--- src/rtl/backward_registered_skid_pkg.sv ---
// Shared pipeline definitions: skid stage state encodings and a width helper
// used by the beat counters along the pipeline.
package backward_registered_skid_pkg;

    typedef enum logic [1:0] {
        ST_EMPTY = 2'd0,
        ST_BUSY  = 2'd1,
        ST_FULL  = 2'd2
    } skid_state_t;

    // Bits needed to count 0..value-1; matches $clog2 for value >= 2.
    function automatic int clog2(input int value);
        int bits;
        int rem;
        bits = 0;
        rem  = value - 1;
        while (rem > 0) begin
            bits = bits + 1;
            rem  = rem >> 1;
        end
        return bits;
    endfunction

endpackage

--- src/rtl/frame_beat_counter.sv ---
// Counts accepted beats within a frame of DEPTH beats, flags the final beat
// and pulses frameDone_o on the cycle after that final beat is accepted.
module frame_beat_counter
    import backward_registered_skid_pkg::*;
#(
    parameter int DEPTH = 256,
    parameter int CNT_W = clog2(DEPTH)
) (
    input  logic             clk,
    input  logic             s_rst,
    input  logic             dstValid_i,
    input  logic             dstTake_i,
    output logic [CNT_W-1:0] beatCnt_o,
    output logic             last_o,
    output logic             frameDone_o
);

    localparam logic [CNT_W-1:0] LAST_BEAT = CNT_W'(DEPTH - 1);

    logic [CNT_W-1:0] beatCntQ, beatCntD;
    logic             frameDoneQ, frameDoneD;

    always_comb begin
        beatCntD   = beatCntQ;
        frameDoneD = 1'b0;
        if (dstTake_i) begin
            if (beatCntQ == LAST_BEAT) begin
                beatCntD   = '0;
                frameDoneD = 1'b1;
            end else begin
                beatCntD = beatCntQ + CNT_W'(1);
            end
        end
    end

    always_ff @(posedge clk) begin
        if (s_rst) begin
            beatCntQ   <= '0;
            frameDoneQ <= 1'b0;
        end else begin
            beatCntQ   <= beatCntD;
            frameDoneQ <= frameDoneD;
        end
    end

    assign beatCnt_o   = beatCntQ;
    assign last_o      = dstValid_i & (beatCntQ == LAST_BEAT);
    assign frameDone_o = frameDoneQ;

endmodule

--- src/rtl/backward_registered_skid.sv ---
// Valid/ready stage that registers the ready path with a one-entry skid
// register, plus frame beat counting for the downstream consumer.
module backward_registered_skid
    import backward_registered_skid_pkg::*;
#(
    parameter int WIDTH = 8,
    parameter int DEPTH = 256,
    parameter int CNT_W = clog2(DEPTH)
) (
    input  logic             clk,
    input  logic             s_rst,
    input  logic             src_valid,
    input  logic [WIDTH-1:0] src_data_in,
    output logic             src_ready,
    output logic             dst_valid,
    output logic [WIDTH-1:0] dst_data_out,
    output logic             dst_last,
    input  logic             dst_ready,
    output logic [CNT_W-1:0] beat_cnt,
    output logic             frame_done
);

    skid_state_t      stateQ, stateD;
    logic [WIDTH-1:0] outQ, outD;
    logic [WIDTH-1:0] skidQ, skidD;
    logic             srcReadyQ, srcReadyD;
    logic             dstValidQ, dstValidD;
    logic             srcTake;
    logic             dstTake;

    assign srcTake = src_valid & srcReadyQ;
    assign dstTake = dstValidQ & dst_ready;

    always_comb begin
        stateD = stateQ;
        outD   = outQ;
        skidD  = skidQ;
        case (stateQ)
            ST_EMPTY: begin
                if (srcTake) begin
                    outD   = src_data_in;
                    stateD = ST_BUSY;
                end
            end
            ST_BUSY: begin
                if (srcTake && dstTake) begin
                    outD = src_data_in;
                end else if (srcTake) begin
                    skidD  = src_data_in;
                    stateD = ST_FULL;
                end else if (dstTake) begin
                    stateD = ST_EMPTY;
                end
            end
            ST_FULL: begin
                // Upstream is stalled here, so only the skid entry can move.
                if (dstTake) begin
                    outD   = skidQ;
                    stateD = ST_BUSY;
                end
            end
            default: begin
                stateD = ST_EMPTY;
            end
        endcase
        srcReadyD = (stateD != ST_FULL);
        dstValidD = (stateD != ST_EMPTY);
    end

    always_ff @(posedge clk) begin
        if (s_rst) begin
            stateQ    <= ST_EMPTY;
            outQ      <= '0;
            skidQ     <= '0;
            srcReadyQ <= 1'b0;
            dstValidQ <= 1'b0;
        end else begin
            stateQ    <= stateD;
            outQ      <= outD;
            skidQ     <= skidD;
            srcReadyQ <= srcReadyD;
            dstValidQ <= dstValidD;
        end
    end

    assign src_ready    = srcReadyQ;
    assign dst_valid    = dstValidQ;
    assign dst_data_out = outQ;

    frame_beat_counter #(
        .DEPTH (DEPTH),
        .CNT_W (CNT_W)
    ) u_frame_beat_counter (
        .clk         (clk),
        .s_rst       (s_rst),
        .dstValid_i  (dstValidQ),
        .dstTake_i   (dstTake),
        .beatCnt_o   (beat_cnt),
        .last_o      (dst_last),
        .frameDone_o (frame_done)
    );

endmodule

--- config.mk ---
export PLATFORM = asap7
export DESIGN_NAME = backward_registered_skid
export DESIGN_NICKNAME = d
export VERILOG_FILES = /design/src/rtl/backward_registered_skid_pkg.sv /design/src/rtl/frame_beat_counter.sv /design/src/rtl/backward_registered_skid.sv
export SDC_FILE = /design/constraint.sdc
export NUM_CORES = 1
export LEC_CHECK = 0
export BUFFER_PORTS_ARGS = -buffer_cell BUFx3_ASAP7_75t_R
export CAP_MARGIN = 25
export CORE_ASPECT_RATIO = 2
export CORE_MARGIN = 1
export CORE_UTILIZATION = 50
export CORNER = TC
export DETAILED_ROUTE_END_ITERATION = 10
export GPL_ROUTABILITY_DRIVEN = 1
export PLACE_DENSITY = 0.77
export SLEW_MARGIN = 20
export SYNTH_ARGS = -nofsm -noshare
export SYNTH_HDL_FRONTEND = slang
export SYNTH_SLANG_ARGS = --single-unit
--- constraint.sdc ---
# times in ps, capacitances in fF
create_clock -name clk -period 198 [get_ports clk]
set_input_delay 29.7 -clock clk [delete_from_list [all_inputs] [get_ports clk]]
set_output_delay 29.7 -clock clk [all_outputs]
set_load 1 [all_outputs]
# --- Word-level counts from Yosys, hierarchy flattened ---
# Index checks and enable logic that the tools add are counted.
totals:
  out_inout_bits: 20
  elab_cells: 39
  input_bits: 12
  ff_bits: 29
op_classes:
  n_eq_ne: 7
  reduce_logical: 7
  addsub: 1
  n_mux: 12
  bitwise: 5
op_table:
  columns: ["operator", "n"]
  rows:
  - ["2-to-1 mux 8 bit", 4]
  - ["case mux 8 bit (3 select lines)", 1]
  - ["2-to-1 mux 2 bit", 5]
  - ["adder 8 x 1 -> 8 bit (second input constant)", 1]
  - ["equality test 8 bit (second input constant)", 1]
  - ["!= test 2 bit (second input constant)", 4]
  - ["case mux 2 bit (3 select lines)", 1]
  - ["AND reduction 4 bit", 1]
  - ["AND 1 bit", 3]
  - ["AND reduction 3 bit", 1]
  - ["nonzero test 3 bit", 1]
  - ["equality test 2 x 1 -> 1 bit (second input constant)", 1]
  - ["equality test 2 bit (second input constant)", 1]
  - ["logical NOT 2 bit", 1]
  - ["NOT 1 bit", 2]
  - ["nonzero test 2 bit", 1]
  - ["OR reduction 2 bit", 1]
  - ["logical AND 1 bit", 1]
  - ["2-to-1 mux 1 bit", 1]

# --- Logic depth before layout (Yosys ltp) ---
# Gate-level depths: netlist of run 1.
depth:
  word_depth: 6
  depth_mapped: 6
  depth_no_buf: 4

# --- Cells and area by module ---
# A second synthesis of run 1 with hierarchy kept.
unflattened:
  hier_cells: 166
  area_unflattened_um2: 20.966
modules_own_cells:
  columns: ["module", "cells_per_inst", "seq_area_each_um2", "area_each_um2", "instances"]
  rows:
  - ["backward_registered_skid", 120, 5.832, 15.061, 1]
  - ["frame_beat_counter", 46, 2.624, 5.905, 1]

# --- Worst setup path after synthesis of run 1 ---
# OpenSTA, ideal clock, no wires.
synth_timing:
  kind: "flip-flop to flip-flop"
  start: "register stateQ[1]"
  end: "register outQ[0] (netlist: dst_data_out[0])"
  required_ps: 179.5
  synth_period_minus_slack_ps: 222.6
  setup_slack_ps: -24.6
  n_path_buf: 0
  stages_incl_launch_ff: 5
  arrival_ps: 204.1
  path_cell_list: "DFFHQNx1 -> INVx2 -> OR3x1 -> OAI21x1 -> AO21x2"
synth_between:
  elab_chain_len: 3
  elab_cells_between_ends: 9
  cone_classes: "eq/ne (5); mux (1); reduce/logical (3)"
synth_lines:
  columns: ["item", "line", "text"]
  rows:
  - ["from (decl)", "backward_registered_skid.sv:23", "skid_state_t stateQ, stateD;"]
  - ["from (signal assigned)", "backward_registered_skid.sv:78", "stateQ <= stateD;"]
  - ["equality test 2 x 1 -> 1 bit (tied with other cells)", "backward_registered_skid.sv:38", "case (stateQ)"]
  - ["!= test 2 bit (no source line) or nonzero test 3 bit (tied branches)", null, null]
  - ["AND reduction 4 bit (no source line)", null, null]
  - ["to (signal assigned)", "backward_registered_skid.sv:79", "outQ <= outD;"]
  - ["to (decl)", "backward_registered_skid.sv:24", "logic [WIDTH-1:0] outQ, outD;"]
# Several ways; a longest one is shown, not always the timed one.
# A chain may end at the register's enable or synchronous reset.

# --- Worst setup path after layout of run 1 ---
layout_timing:
  start: "register u_frame_beat_counter.beatCntQ[4] (netlist: u_frame_beat_counter.beatCnt_o[4])"
  end: "output port dst_last"
layout_between:
  elab_chain_len: 2
layout_lines:
  columns: ["item", "line", "text"]
  rows:
  - ["from (decl)", "frame_beat_counter.sv:20", "logic [CNT_W-1:0] beatCntQ, beatCntD;"]
  - ["from (signal assigned)", "frame_beat_counter.sv:41", "beatCntQ <= beatCntD;"]
  - ["equality test 8 bit", "frame_beat_counter.sv:47", "assign last_o = dstValid_i & (beatCntQ == LAST_BEAT);"]
  - ["AND 1 bit", "frame_beat_counter.sv:47", null]
  - ["to (decl)", "backward_registered_skid.sv:17", "output logic dst_last,"]
# No other way between the ends.

==> results of run 1 <==
[what timing repair did]
| item | CTS | global route |
|---|---|---|
| gates resized for setup | 15 | 12 |
| setup buffers | 8 | 12 |
| pin swaps | 6 | 7 |
| gates cloned | 3 | 2 |
| endpoints found under the setup margin | 25 | 31 |
[worst reg2reg max path: cells and delay by family (launching register included)]
| family | cells | stage delay (ps) |
|---|---|---|
| xor gates and xnor gates | 1 | 33 |
| buffers and inverters | 1 | 25 |
| DFF | 1 | 60 |
| and+or+nand+nor | 3 | 96 |
[metal layers]
layer	global-route usage, %	wire (um)	vias up
M1	-	-	726
M2	12.1	151	977
M3	20.0	298	104
M4	3.27	38	27
M5	4.58	30	0
M6	0	0	0
M7	0	0	-
[registers in the layout, summed over array words and instances (netlist names)]
register / cells
dst_valid: 1
dst_data_out: 8
stateQ: 2
skidQ: 8
src_ready: 1
u_frame_beat_counter.beatCnt_o: 8
u_frame_beat_counter.frameDone_o: 1
[layout by cell type (no fill, tap or decap), types with 4 or more instances in the layout]
cell                  count
OR4x1_ASAP7_75t_R         5
AO21x1_ASAP7_75t_R       18
OR3x1_ASAP7_75t_R         4
OAI21x1_ASAP7_75t_R       4
BUFx6f_ASAP7_75t_R       10
INVx3_ASAP7_75t_R         4
DFFHQNx1_ASAP7_75t_R     29
BUFx3_ASAP7_75t_R        58
OA211x2_ASAP7_75t_R      24
INVx2_ASAP7_75t_R         5
AND3x1_ASAP7_75t_R        6
AO21x2_ASAP7_75t_R        8
INVx1_ASAP7_75t_R        24
BUFx2_ASAP7_75t_R         5
NOR2x1_ASAP7_75t_R        8
AND2x2_ASAP7_75t_R        4
[cell families after synthesis]
logic type	share of synthesized area [%]
AOI/OAI and AO/OA	29.3
xor gates and xnor gates	3.13
buffers and inverters	11.3
DFF	40.3
and+or+nand+nor	15.9
[cell type report]
| type | instances | area, um2 |
|---|---|---|
| repair buffers | 68 | 6.53 |
| flip-flops and latches | 29 | 8.46 |
| fillers | 190 | 10.1 |
| inverters | 34 | 1.72 |
| multi-input cells | 103 | 10.9 |
| clock buffers | 8 | 0.802 |
| well taps | 66 | 1.92 |
[path summary, 6_finish.rpt]
kind | slack (ps) | cells past startpoint | to
setup / recovery | -64 | 4 | dst_last
hold / removal | 8 | 2 | skidQ[6]$_SDFFE_PP0P_
setup reg to reg | -24 | 5 | u_frame_beat_counter.beatCnt_o[5]$_SDFFE_PP0P_
hold reg to reg | 67 | 2 | u_frame_beat_counter.frameDone_o$_SDFF_PP0_
[report_power, final]
group          switching, uW  internal [uW]
logic                   37.7           42.4
clock network           61.1           64.9
registers               4.53            183
[Yosys cell counts (all sizes together), types with 5 or more instances]
cell	count	share of area, %
DFFHQN	29	40
AND3	7	2.9
NOR2	8	3.3
OR4	5	2.4
OA211	24	13
BUF	9	4.0
NAND2	5	2.4
AO21	26	11
INV	34	7.4
[through the flow]
| step | std cells | utilization [%] |
|---|---|---|
| after CTS | 296 | 71.4 |
| after global routing | 308 | 75.0 |
| after global placement | 277 | 65.6 |
| after floorplan | 170 | - |
| final | 308 | 75.0 |
| after detailed placement | 277 | 65.6 |
==> results.tsv, run 1 <==
stage	metric	value	unit
run_status	outcome	finished, violations left	
run_status	violations in the final reports	setup timing	
drt	count of nets left with antenna violations after detail routing	0	
worst_setup_path	Cell Chain, Critical Path	OR5x1 > OR4x1 > INVx1 > BUFx3	
synth	Avg Inst Size Synth	0.123	um2
synth	share of synthesized area occupied by flip-flops and latches	40.3	%
clocking	H-tree Lvls	2	
worst_hold_path	startpoint of the worst hold path	src_data_in[6]	
worst_setup_path	required time of the worst setup path	168	ps
clocking	maximum buffer depth of the clock tree	2	
floorplanning	die height	11.2	um
global_route	number of global-route vias before repair	1806	
worst_setup_path	launching instance or port of the critical path	u_frame_beat_counter.beatCnt_o[4]$_SDFFE_PP0P_	
clocking	clock buffers created by TritonCTS	5	
worst_setup_path	maximum fanout encountered on the critical timing path	2	
sta	final count of hold timing violations	0	
clocking	number of clock sinks	29	
flow_run	# Max-Cap Violations	0	
sta	post-route setup slack	-63.8	ps
drt	detail-routed net length per standard cell	1.68	um
global_route	global-route usage over all layers	8.37	%
sta	setup skew after layout	4.57	ps
placement	IO Port Bufs	31	
pwr	cell area power density	13000	nW/um2
drt	number of DRC markers in iteration 0	36	
worst_setup_path	data arrival time of the worst path	232	ps
pwr	Design Power	394	uW
synth	cell count after synthesis	170	
global_route	total global routing overflow	0	
placement	placement-stage cell area	26.5	um2
drt	Initial DRT Pass Iterations	3	
global_route	first-pass GRT wire length	758	um
synth	ys flop type	DFFHQNx1_ASAP7_75t_R	
worst_setup_path	worst-path cell with the longest stage delay	DFFHQNx1_ASAP7_75t_R	
placement	gp weighted congestion	0.518	
sta	max-slew violation total from the final report	0	
sta	Rel. slew slack	70.4	%
synth	area of the mapped netlist	21.0	um2
layout	synthesis-to-layout area growth	44.6	%
clocking	Reg clk slew, reported paths	30	ps
floorplanning	area of the die	73.4	um2
worst_setup_path	type of element capturing the critical path	output pin	
floorplanning	CORE AREA	40.4	um2
sta	Min Clock Period, post-route	262	ps
synth	Post-Synthesis Net Count	182	
sta	maximum clock frequency	3820	MHz
synth	count of distinct cell types in the synthesized netlist	25	
sta	Worst Hold Margin	7.85	ps
worst_setup_path	crit-path leading delay family	simple AND/OR/NAND/NOR gates	
worst_hold_path	path type of the worst min-delay path	input pin to flop	
worst_setup_path	worst reg2reg startpoint	u_frame_beat_counter.beatCnt_o[2]$_SDFFE_PP0P_	
sta	Worst Tran Pin Value	94.8	ps
layout	Final Net Count	253	
clocking	TritonCTS clock tree	done	
layout	Layout Cell Area excl Fill	30.3	um2
placement	Detailed Place HPWL	351	um
floorplanning	top-level port count	32	
pwr	Peak supply drop	4.68	mV
synth	Synth warnings	1	
drt	per-cell via count in the routed design	5.95	
clocking	cell at the root of the clock tree	BUFx2_ASAP7_75t_R	
sta	accumulated negative setup slack	-279	ps
placement	setup slack at placement	-14.8	ps
pwr	total leakage power	0.0341	uW
layout	Inserted Diodes	0	
clocking	number of hold-repair buffers added at the cts stage	0	
layout	fraction of final layout cells sized beyond drive strength 1	55.8	%
worst_setup_path	CP bufs+invs	2	
drt	DR vias	1834	
worst_setup_path	CP peak stage delay	58	ps
synth	Async SR Flop Fraction	0	%
clocking	later-pin clock latency in the skew report	51	ps
floorplanning	horizontal die dimension	6.58	um
drt	detailed-route wire length	518	um
drt	remaining routing DRC violations	0	
sta	post-route clock period utilization	132	%
floorplanning	number of standard-cell rows in the floorplan	33	
sta	unrepaired setup endpoints after global routing	true	
worst_setup_path	category of the worst setup path launch point	flop	
synth	synthesis-stage register bit count	29	
global_route	largest net degree at the start of global routing	18	
floorplanning	initial standard-cell utilization of the core	51.9	%
worst_setup_path	worst setup path category	flop to output pin	
sta	setup violators final	25	
Power figures use the tool's default switching activity.
==> inputs of run 2 (changes only) <==
--- a/config.mk
+++ b/config.mk
@@ -14,6 +14,7 @@
 export DETAILED_ROUTE_END_ITERATION = 10
 export GPL_ROUTABILITY_DRIVEN = 1
 export PLACE_DENSITY = 0.77
+export REMOVE_ABC_BUFFERS = 1
 export SLEW_MARGIN = 20
 export SYNTH_ARGS = -nofsm -noshare
 export SYNTH_HDL_FRONTEND = slang
==> run 2 against run 1 <==
Effect of this change: the run still ends with setup timing unresolved; largest cell class unchanged; combinational power up 6.9%; critical endpoint unchanged; sequential cell count unchanged; global-route usage about the same; hold slack worse by 1.9 ps; via count up 0.38%; final area up 1.5%; non-clock buffer count up 6; clock power down 20%; die area unchanged.
==> results.tsv, run 2 (synthesis gave the netlist of run 1 again) <==
stage	metric	value	unit	change
sta	post-route setup slack	-63.2	ps	+0.610 ps
worst_setup_path	maximum fanout encountered on the critical timing path	2		unchanged
sta	unrepaired setup endpoints after global routing	true		
clocking	H-tree Lvls	2		unchanged
floorplanning	area of the die	73.4	um2	unchanged
pwr	Design Power	374	uW	-5.0%
worst_setup_path	worst setup path category	flop to output pin		
pwr	cell area power density	12100	nW/um2	-6.4%
layout	commonest cells after routing, fill and taps aside	58 x BUFx3_ASAP7_75t_R, 29 x DFFHQNx1_ASAP7_75t_R, 24 x OA211x2_ASAP7_75t_R		
sta	max-slew violation total from the final report	0		unchanged
run_status	outcome	finished, violations left		
worst_setup_path	category of the worst setup path launch point	flop		
layout	fraction of final layout cells sized beyond drive strength 1	57.1	%	+1.3 points
floorplanning	number of standard-cell rows in the floorplan	33		unchanged
drt	detailed-route wire length	542	um	+4.6%
worst_setup_path	internal reg-to-reg setup slack	-28	ps	-4 ps
clocking	Reg clk slew, reported paths	30	ps	about the same
sta	post-route clock period utilization	132	%	-0.31 points
floorplanning	initial standard-cell utilization of the core	51.9	%	unchanged
layout	Final Net Count	258		+2.0%
layout	number of filler cells placed in the layout	194		+2.1%
worst_setup_path	worst setup path endpoint	dst_last		
run_status	violations in the final reports	setup timing		
floorplanning	die height	11.2	um	unchanged
sta	Worst Tran Pin Value	105	ps	+10.4 ps
drt	remaining routing DRC violations	0		unchanged
worst_setup_path	number of cells on the worst reg-to-reg path	5		unchanged
drt	Initial DRT Pass Iterations	3		unchanged
layout	most common cell after layout, fill and taps aside	BUFx3_ASAP7_75t_R		
placement	Detailed Place HPWL	350	um	-0.34%
pwr	Sw Pwr	103	uW	+0.16%
layout	non-filler instance count after layout	313		+1.6%
global_route	global-route usage over all layers	8.39	%	+0.026 points
layout	Inserted Diodes	0		unchanged
worst_setup_path	data arrival time of the worst path	231	ps	about the same
worst_setup_path	worst reg2reg startpoint	u_frame_beat_counter.beatCnt_o[2]$_SDFFE_PP0P_		
placement	setup slack at placement	-15.9	ps	-1.14 ps
drt	DR vias	1841		+0.38%
pwr	total leakage power	0.0356	uW	+4.5%
worst_setup_path	required time of the worst setup path	168	ps	about the same
clocking	number of clock sinks	29		unchanged
layout	synthesis-to-layout area growth	46.8	%	
drt	number of DRC markers in iteration 0	54		+50%
sta	Rel. slew slack	67.1	%	-3.3 points
worst_setup_path	type of element capturing the critical path	output pin		
placement	IO Port Bufs	31		unchanged
sta	accumulated negative setup slack	-513	ps	-234 ps
sta	setup violators final	32		+28%
worst_hold_path	path type of the worst min-delay path	input pin to flop		
drt	count of nets left with antenna violations after detail routing	0		unchanged
layout	Layout Cell Area excl Fill	30.8	um2	+1.5%
floorplanning	CORE AREA	40.4	um2	unchanged
pwr	Internal Power	270	uW	-6.8%
sta	final count of hold timing violations	0		unchanged
sta	setup skew after layout	4.91	ps	+0.336 ps
global_route	largest net degree at the start of global routing	18		unchanged
clocking	TritonCTS clock tree	done		
worst_setup_path	endpoint of the most critical register-to-register path	u_frame_beat_counter.beatCnt_o[7]$_SDFFE_PP0P_		
clocking	maximum buffer depth of the clock tree	2		unchanged
drt	detail-routed net length per standard cell	1.73	um	+3.0%
floorplanning	horizontal die dimension	6.58	um	unchanged
pwr	part of the total power dissipated in combinational logic	22.9	%	+2.5 points
flow_run	# Max-Cap Violations	0		unchanged
global_route	total global routing overflow	0		unchanged
placement	placement-stage cell area	27.4	um2	+3.2%
pwr	Peak supply drop	4.50	mV	-3.9%
drt	per-cell via count in the routed design	5.88		-1.2%
pwr	register share of total power	50.2	%	+2.6 points
sta	Min Clock Period, post-route	261	ps	-0.610 ps
global_route	number of global-route vias before repair	1841		+1.9%
pwr	clock network fraction of total power	26.9	%	-5.1 points
floorplanning	top-level port count	32		unchanged
placement	gp weighted congestion	0.553		+6.7%
sta	maximum clock frequency	3830	MHz	+0.23%
placement	placed instance count	285		+2.9%
clocking	cell at the root of the clock tree	BUFx2_ASAP7_75t_R		
worst_setup_path	launching instance or port of the critical path	u_frame_beat_counter.beatCnt_o[5]$_SDFFE_PP0P_		
pwr	fraction of power spent switching nets	27.7	%	+1.4 points
clocking	later-pin clock latency in the skew report	51	ps	about the same
clocking	number of hold-repair buffers added at the cts stage	0		unchanged
clocking	clock buffers created by TritonCTS	5		unchanged
global_route	first-pass GRT wire length	787	um	+3.8%
-- run 2: power groups by stage --
stage                     combinational, uW  sequential (uW)  clock (uW)
after floorplan                        38.7              197           0
after global placement                 72.5              195           0
after detailed placement               73.4              195           0
after CTS                              78.1              188        98.3
after global routing                   88.4              188         104
final                                  85.7              188         101
-- run 2: through the flow --
stage	hold WS, ps	util, %
after floorplan	24.4	-
after global placement	65.4	67.7
after detailed placement	65.7	67.7
after CTS	8.71	72.8
after global routing	5.37	76.2
final	5.98	76.2
-- run 2: what timing repair did --
| action | CTS | global route |
|---|---|---|
| setup buffers | 9 | 11 |
| gates resized for setup | 17 | 18 |
| endpoints found under the setup margin | 22 | 32 |
| pin swaps | 18 | 6 |
| gates cloned | 2 | 2 |
| hold endpoints to repair | 0 | 0 |
-- run 2: worst min path at each step --
stage | start | to | depth (start not counted) | slack (ps)
after global placement | src_data_in[7] | skidQ[7]$_SDFFE_PP0P_ | 2 | 65
after CTS | src_data_in[6] | skidQ[6]$_SDFFE_PP0P_ | 2 | 9
after floorplan | s_rst | dst_valid$_SDFF_PP0_ | 1 | 24
after detailed placement | src_data_in[3] | skidQ[3]$_SDFFE_PP0P_ | 2 | 66
final | src_data_in[6] | skidQ[6]$_SDFFE_PP0P_ | 2 | 6
after global routing | src_data_in[3] | skidQ[3]$_SDFFE_PP0P_ | 2 | 5
-- run 2: worst max-delay path, cell delays in order, from the launching register on --
cell and delay, ps:
DFFHQNx1_ASAP7_75t_R 60, OR5x1_ASAP7_75t_R 55, OR4x1_ASAP7_75t_R 39, INVx1_ASAP7_75t_R 10, BUFx3_ASAP7_75t_R 17
-- run 2: cell type report --
class	instances	area (um2)	share of cell area, %
Inverter	34	1.74	5.64
Sequential cell	29	8.46	27.5
Multi-Input combinational cell	102	10.7	34.7
Timing Repair Buffer	74	7.41	24.1
Tap cell	66	1.92	6.25
Clock buffer	8	0.583	1.89
-- run 2: layer usage --
layer	track usage [%]	vias to the layer above	wire, um
M7	0	-	0
M6	0	0	0
M5	3.34	0	22
M4	3.21	22	40
M3	20.9	101	333
M2	12.3	984	145
M1	-	734	-
==> inputs of run 3 (changes only) <==
--- a/config.mk
+++ b/config.mk
@@ -13,6 +13,7 @@
 export CORNER = TC
 export DETAILED_ROUTE_END_ITERATION = 10
 export GPL_ROUTABILITY_DRIVEN = 1
+export GPL_TIMING_DRIVEN = 0
 export PLACE_DENSITY = 0.77
 export REMOVE_ABC_BUFFERS = 1
 export SLEW_MARGIN = 20
==> constraint.sdc (replaced) <==
# times in ps, capacitances in fF
create_clock -name clk -period 198 [get_ports clk]
set_input_delay 0 -clock clk [delete_from_list [all_inputs] [get_ports clk]]
set_output_delay 0 -clock clk [all_outputs]
set_load 1 [all_outputs]
==> run 3 against run 2 <==
Effect of this change: the flow still finishes with violations (setup timing); hold slack lost 4.3 ps; global-route usage up 0.58 points; sequential share of layout area is 0.45 points higher; largest power group unchanged; core utilization down 0.97 points; first-iteration DRC count is 9.3% lower; register-to-register slack gained 2 ps; non-clock buffer count is 6 higher; critical path depth stayed put; via count increased by 4.9%; critical endpoint unchanged; sequential cell count stayed put.
==> results.tsv, run 3 (synthesis gave the netlist of run 1 again) <==
stage	metric	value	unit	change
pwr	total leakage power	0.0323	uW	-9.3%
layout	Final Net Count	265		+2.7%
drt	detail-routed net length per standard cell	1.63	um	-5.8%
layout	number of filler cells placed in the layout	215		+11%
worst_setup_path	launching instance or port of the critical path	u_frame_beat_counter.beatCnt_o[4]$_SDFFE_PP0P_		
flow_run	# Max-Cap Violations	0		unchanged
global_route	busiest grt layer	M3		
worst_setup_path	worst reg2reg startpoint	u_frame_beat_counter.beatCnt_o[4]$_SDFFE_PP0P_		
placement	Detailed Place HPWL	317	um	-9.3%
global_route	largest net degree at the start of global routing	27		+9
layout	most common cell after layout, fill and taps aside	BUFx3_ASAP7_75t_R		
drt	detailed-route wire length	522	um	-3.7%
floorplanning	horizontal die dimension	6.58	um	unchanged
floorplanning	area of the die	73.4	um2	unchanged
clocking	Reg clk slew, reported paths	29	ps	about the same
sta	setup violators final	25		-22%
worst_setup_path	number of cells on the worst reg-to-reg path	5		unchanged
worst_setup_path	worst setup path endpoint	dst_last		
global_route	M2 track demand over resource	13.8	%	+1.5 points
sta	unrepaired setup endpoints after global routing	true		
clocking	clock buffers created by TritonCTS	5		unchanged
sta	Worst Hold Margin	1.63	ps	-4.35 ps
layout	Inserted Diodes	0		unchanged
sta	Worst Tran Pin Value	156	ps	+51.0 ps
sta	Min Clock Period, post-route	229	ps	-32.3 ps
worst_hold_path	path type of the worst min-delay path	input pin to flop		
placement	IO Port Bufs	31		unchanged
worst_setup_path	data arrival time of the worst path	229	ps	-3 ps
sta	maximum clock frequency	4370	MHz	+14%
pwr	Peak supply drop	5.26	mV	+17%
global_route	global-route usage over all layers	8.98	%	+0.58 points
clocking	TritonCTS clock tree	done		
floorplanning	CORE AREA	40.4	um2	unchanged
placement	placement-stage cell area	24.8	um2	-9.5%
clocking	maximum buffer depth of the clock tree	2		unchanged
floorplanning	initial standard-cell utilization of the core	51.9	%	unchanged
clocking	cell at the root of the clock tree	BUFx2_ASAP7_75t_R		
sta	final count of hold timing violations	0		unchanged
drt	Initial DRT Pass Iterations	3		unchanged
drt	count of nets left with antenna violations after detail routing	0		unchanged
worst_setup_path	crit-path leading delay family	simple AND/OR/NAND/NOR gates		
worst_setup_path	worst setup path category	flop to output pin		
clocking	number of clock sinks	29		unchanged
worst_setup_path	endpoint of the most critical register-to-register path	u_frame_beat_counter.beatCnt_o[7]$_SDFFE_PP0P_		
drt	DR vias	1932		+4.9%
layout	non-filler instance count after layout	320		+2.2%
drt	per-cell via count in the routed design	6.04		+2.6%
worst_setup_path	CP peak stage delay	60	ps	about the same
sta	Rel. slew slack	51.2	%	-16 points
sta	post-route setup slack	-30.9	ps	+32.3 ps
worst_setup_path	maximum fanout encountered on the critical timing path	2		unchanged
layout	Layout Cell Area excl Fill	30.4	um2	-1.3%
global_route	first-pass GRT wire length	832	um	+5.7%
clocking	H-tree Lvls	2		unchanged
placement	placed instance count	258		-9.5%
layout	fraction of final layout cells sized beyond drive strength 1	57.1	%	about the same
worst_setup_path	required time of the worst setup path	198	ps	+30 ps
floorplanning	top-level port count	32		unchanged
sta	post-route clock period utilization	116	%	-16 points
worst_setup_path	worst-path cell with the longest stage delay	DFFHQNx1_ASAP7_75t_R		
drt	number of DRC markers in iteration 0	49		-9.3%
worst_setup_path	internal reg-to-reg setup slack	-26	ps	+2 ps
global_route	M3 track utilization from global routing	22.1	%	+1.2 points
drt	remaining routing DRC violations	0		unchanged
pwr	cell area power density	12400	nW/um2	+2.2%
global_route	number of global-route vias before repair	1923		+4.5%
worst_setup_path	type of element capturing the critical path	output pin		
run_status	outcome	finished, violations left		
placement	setup slack at placement	-52.3	ps	-36.4 ps
run_status	violations in the final reports	setup timing		
floorplanning	die height	11.2	um	unchanged
clocking	later-pin clock latency in the skew report	51	ps	about the same
sta	setup skew after layout	4.81	ps	-0.0956 ps
worst_setup_path	category of the worst setup path launch point	flop		
placement	gp weighted congestion	0.526		-4.9%
sta	max-slew violation total from the final report	0		unchanged
layout	commonest cells after routing, fill and taps aside	54 x BUFx3_ASAP7_75t_R, 30 x INVx1_ASAP7_75t_R, 29 x BUFx2_ASAP7_75t_R		
worst_setup_path	CP bufs+invs	2		unchanged
global_route	M4 routing resource usage after global routing	3.45	%	+0.23 points
worst_setup_path	Cell Chain, Critical Path	OR5x1 > OR4x1 > INVx1 > BUFx3		
layout	synthesis-to-layout area growth	44.9	%	
floorplanning	number of standard-cell rows in the floorplan	33		unchanged
global_route	total global routing overflow	0		unchanged
worst_setup_path	logic depth of the worst setup path including buffers	4		unchanged
run 3: where the power goes:
group | switching, uW | total [uW] | internal, uW
Combinational | 39.0 | 85.9 | 47.0
Clock | 61.4 | 103 | 41.6
Sequential | 5.18 | 189 | 183
run 3: worst min path at each step:
stage	from	depth (start not counted)	end
after CTS	dst_ready	4	u_frame_beat_counter.beatCnt_o[0]$_SDFFE_PP0P_
after global routing	dst_ready	4	u_frame_beat_counter.beatCnt_o[0]$_SDFFE_PP0P_
after floorplan	s_rst	1	dst_valid$_SDFF_PP0_
after detailed placement	s_rst	2	dst_valid$_SDFF_PP0_
after global placement	s_rst	2	dst_valid$_SDFF_PP0_
final	dst_ready	4	u_frame_beat_counter.beatCnt_o[0]$_SDFFE_PP0P_
run 3: metal layers:
metal / routed length, um / vias up
M7: 0 / -
M6: 0 / 0
M4: 52 / 25
M5: 18 / 0
M1: - / 749
M3: 309 / 124
M2: 141 / 1034
run 3: metrics by stage:
stage,TNS (ps),power (uW),utilization (%)
floorplan,-472,235,-
global placement,-881,254,61.3
detailed placement,-981,255,61.3
CTS,-224,370,73.6
global route,-378,386,75.2
finish,-294,377,75.2
run 3: final cells by class:
class                   instances  area, um2  share of cell area, %
clock buffers                   7      0.554                   1.82
clock inverters                 1     0.0729                  0.240
inverters                      34       1.62                   5.33
multi-input cells             103       10.9                   35.8
flip-flops and latches         29       8.49                   27.9
well taps                      66       1.92                   6.33
repair buffers                 80       6.84                   22.5
run 3: repair_timing:
action / 4_1_cts / 5_1_grt
gates resized for setup: 11 / 6
endpoints found under the hold margin: 14 / 0
endpoints found under the setup margin: 27 / 27
gates cloned: 3 / 2
setup buffers: 23 / 3
pin swaps: 10 / 6
hold buffers: 23 / 0
run 3: tightest hold or removal path: cells and delay by family:
kind / cells / cell delay, ps
AOI/OAI and AO/OA: 1 / 20
and+or+nand+nor: 1 / 16
buffers and inverters: 2 / 33
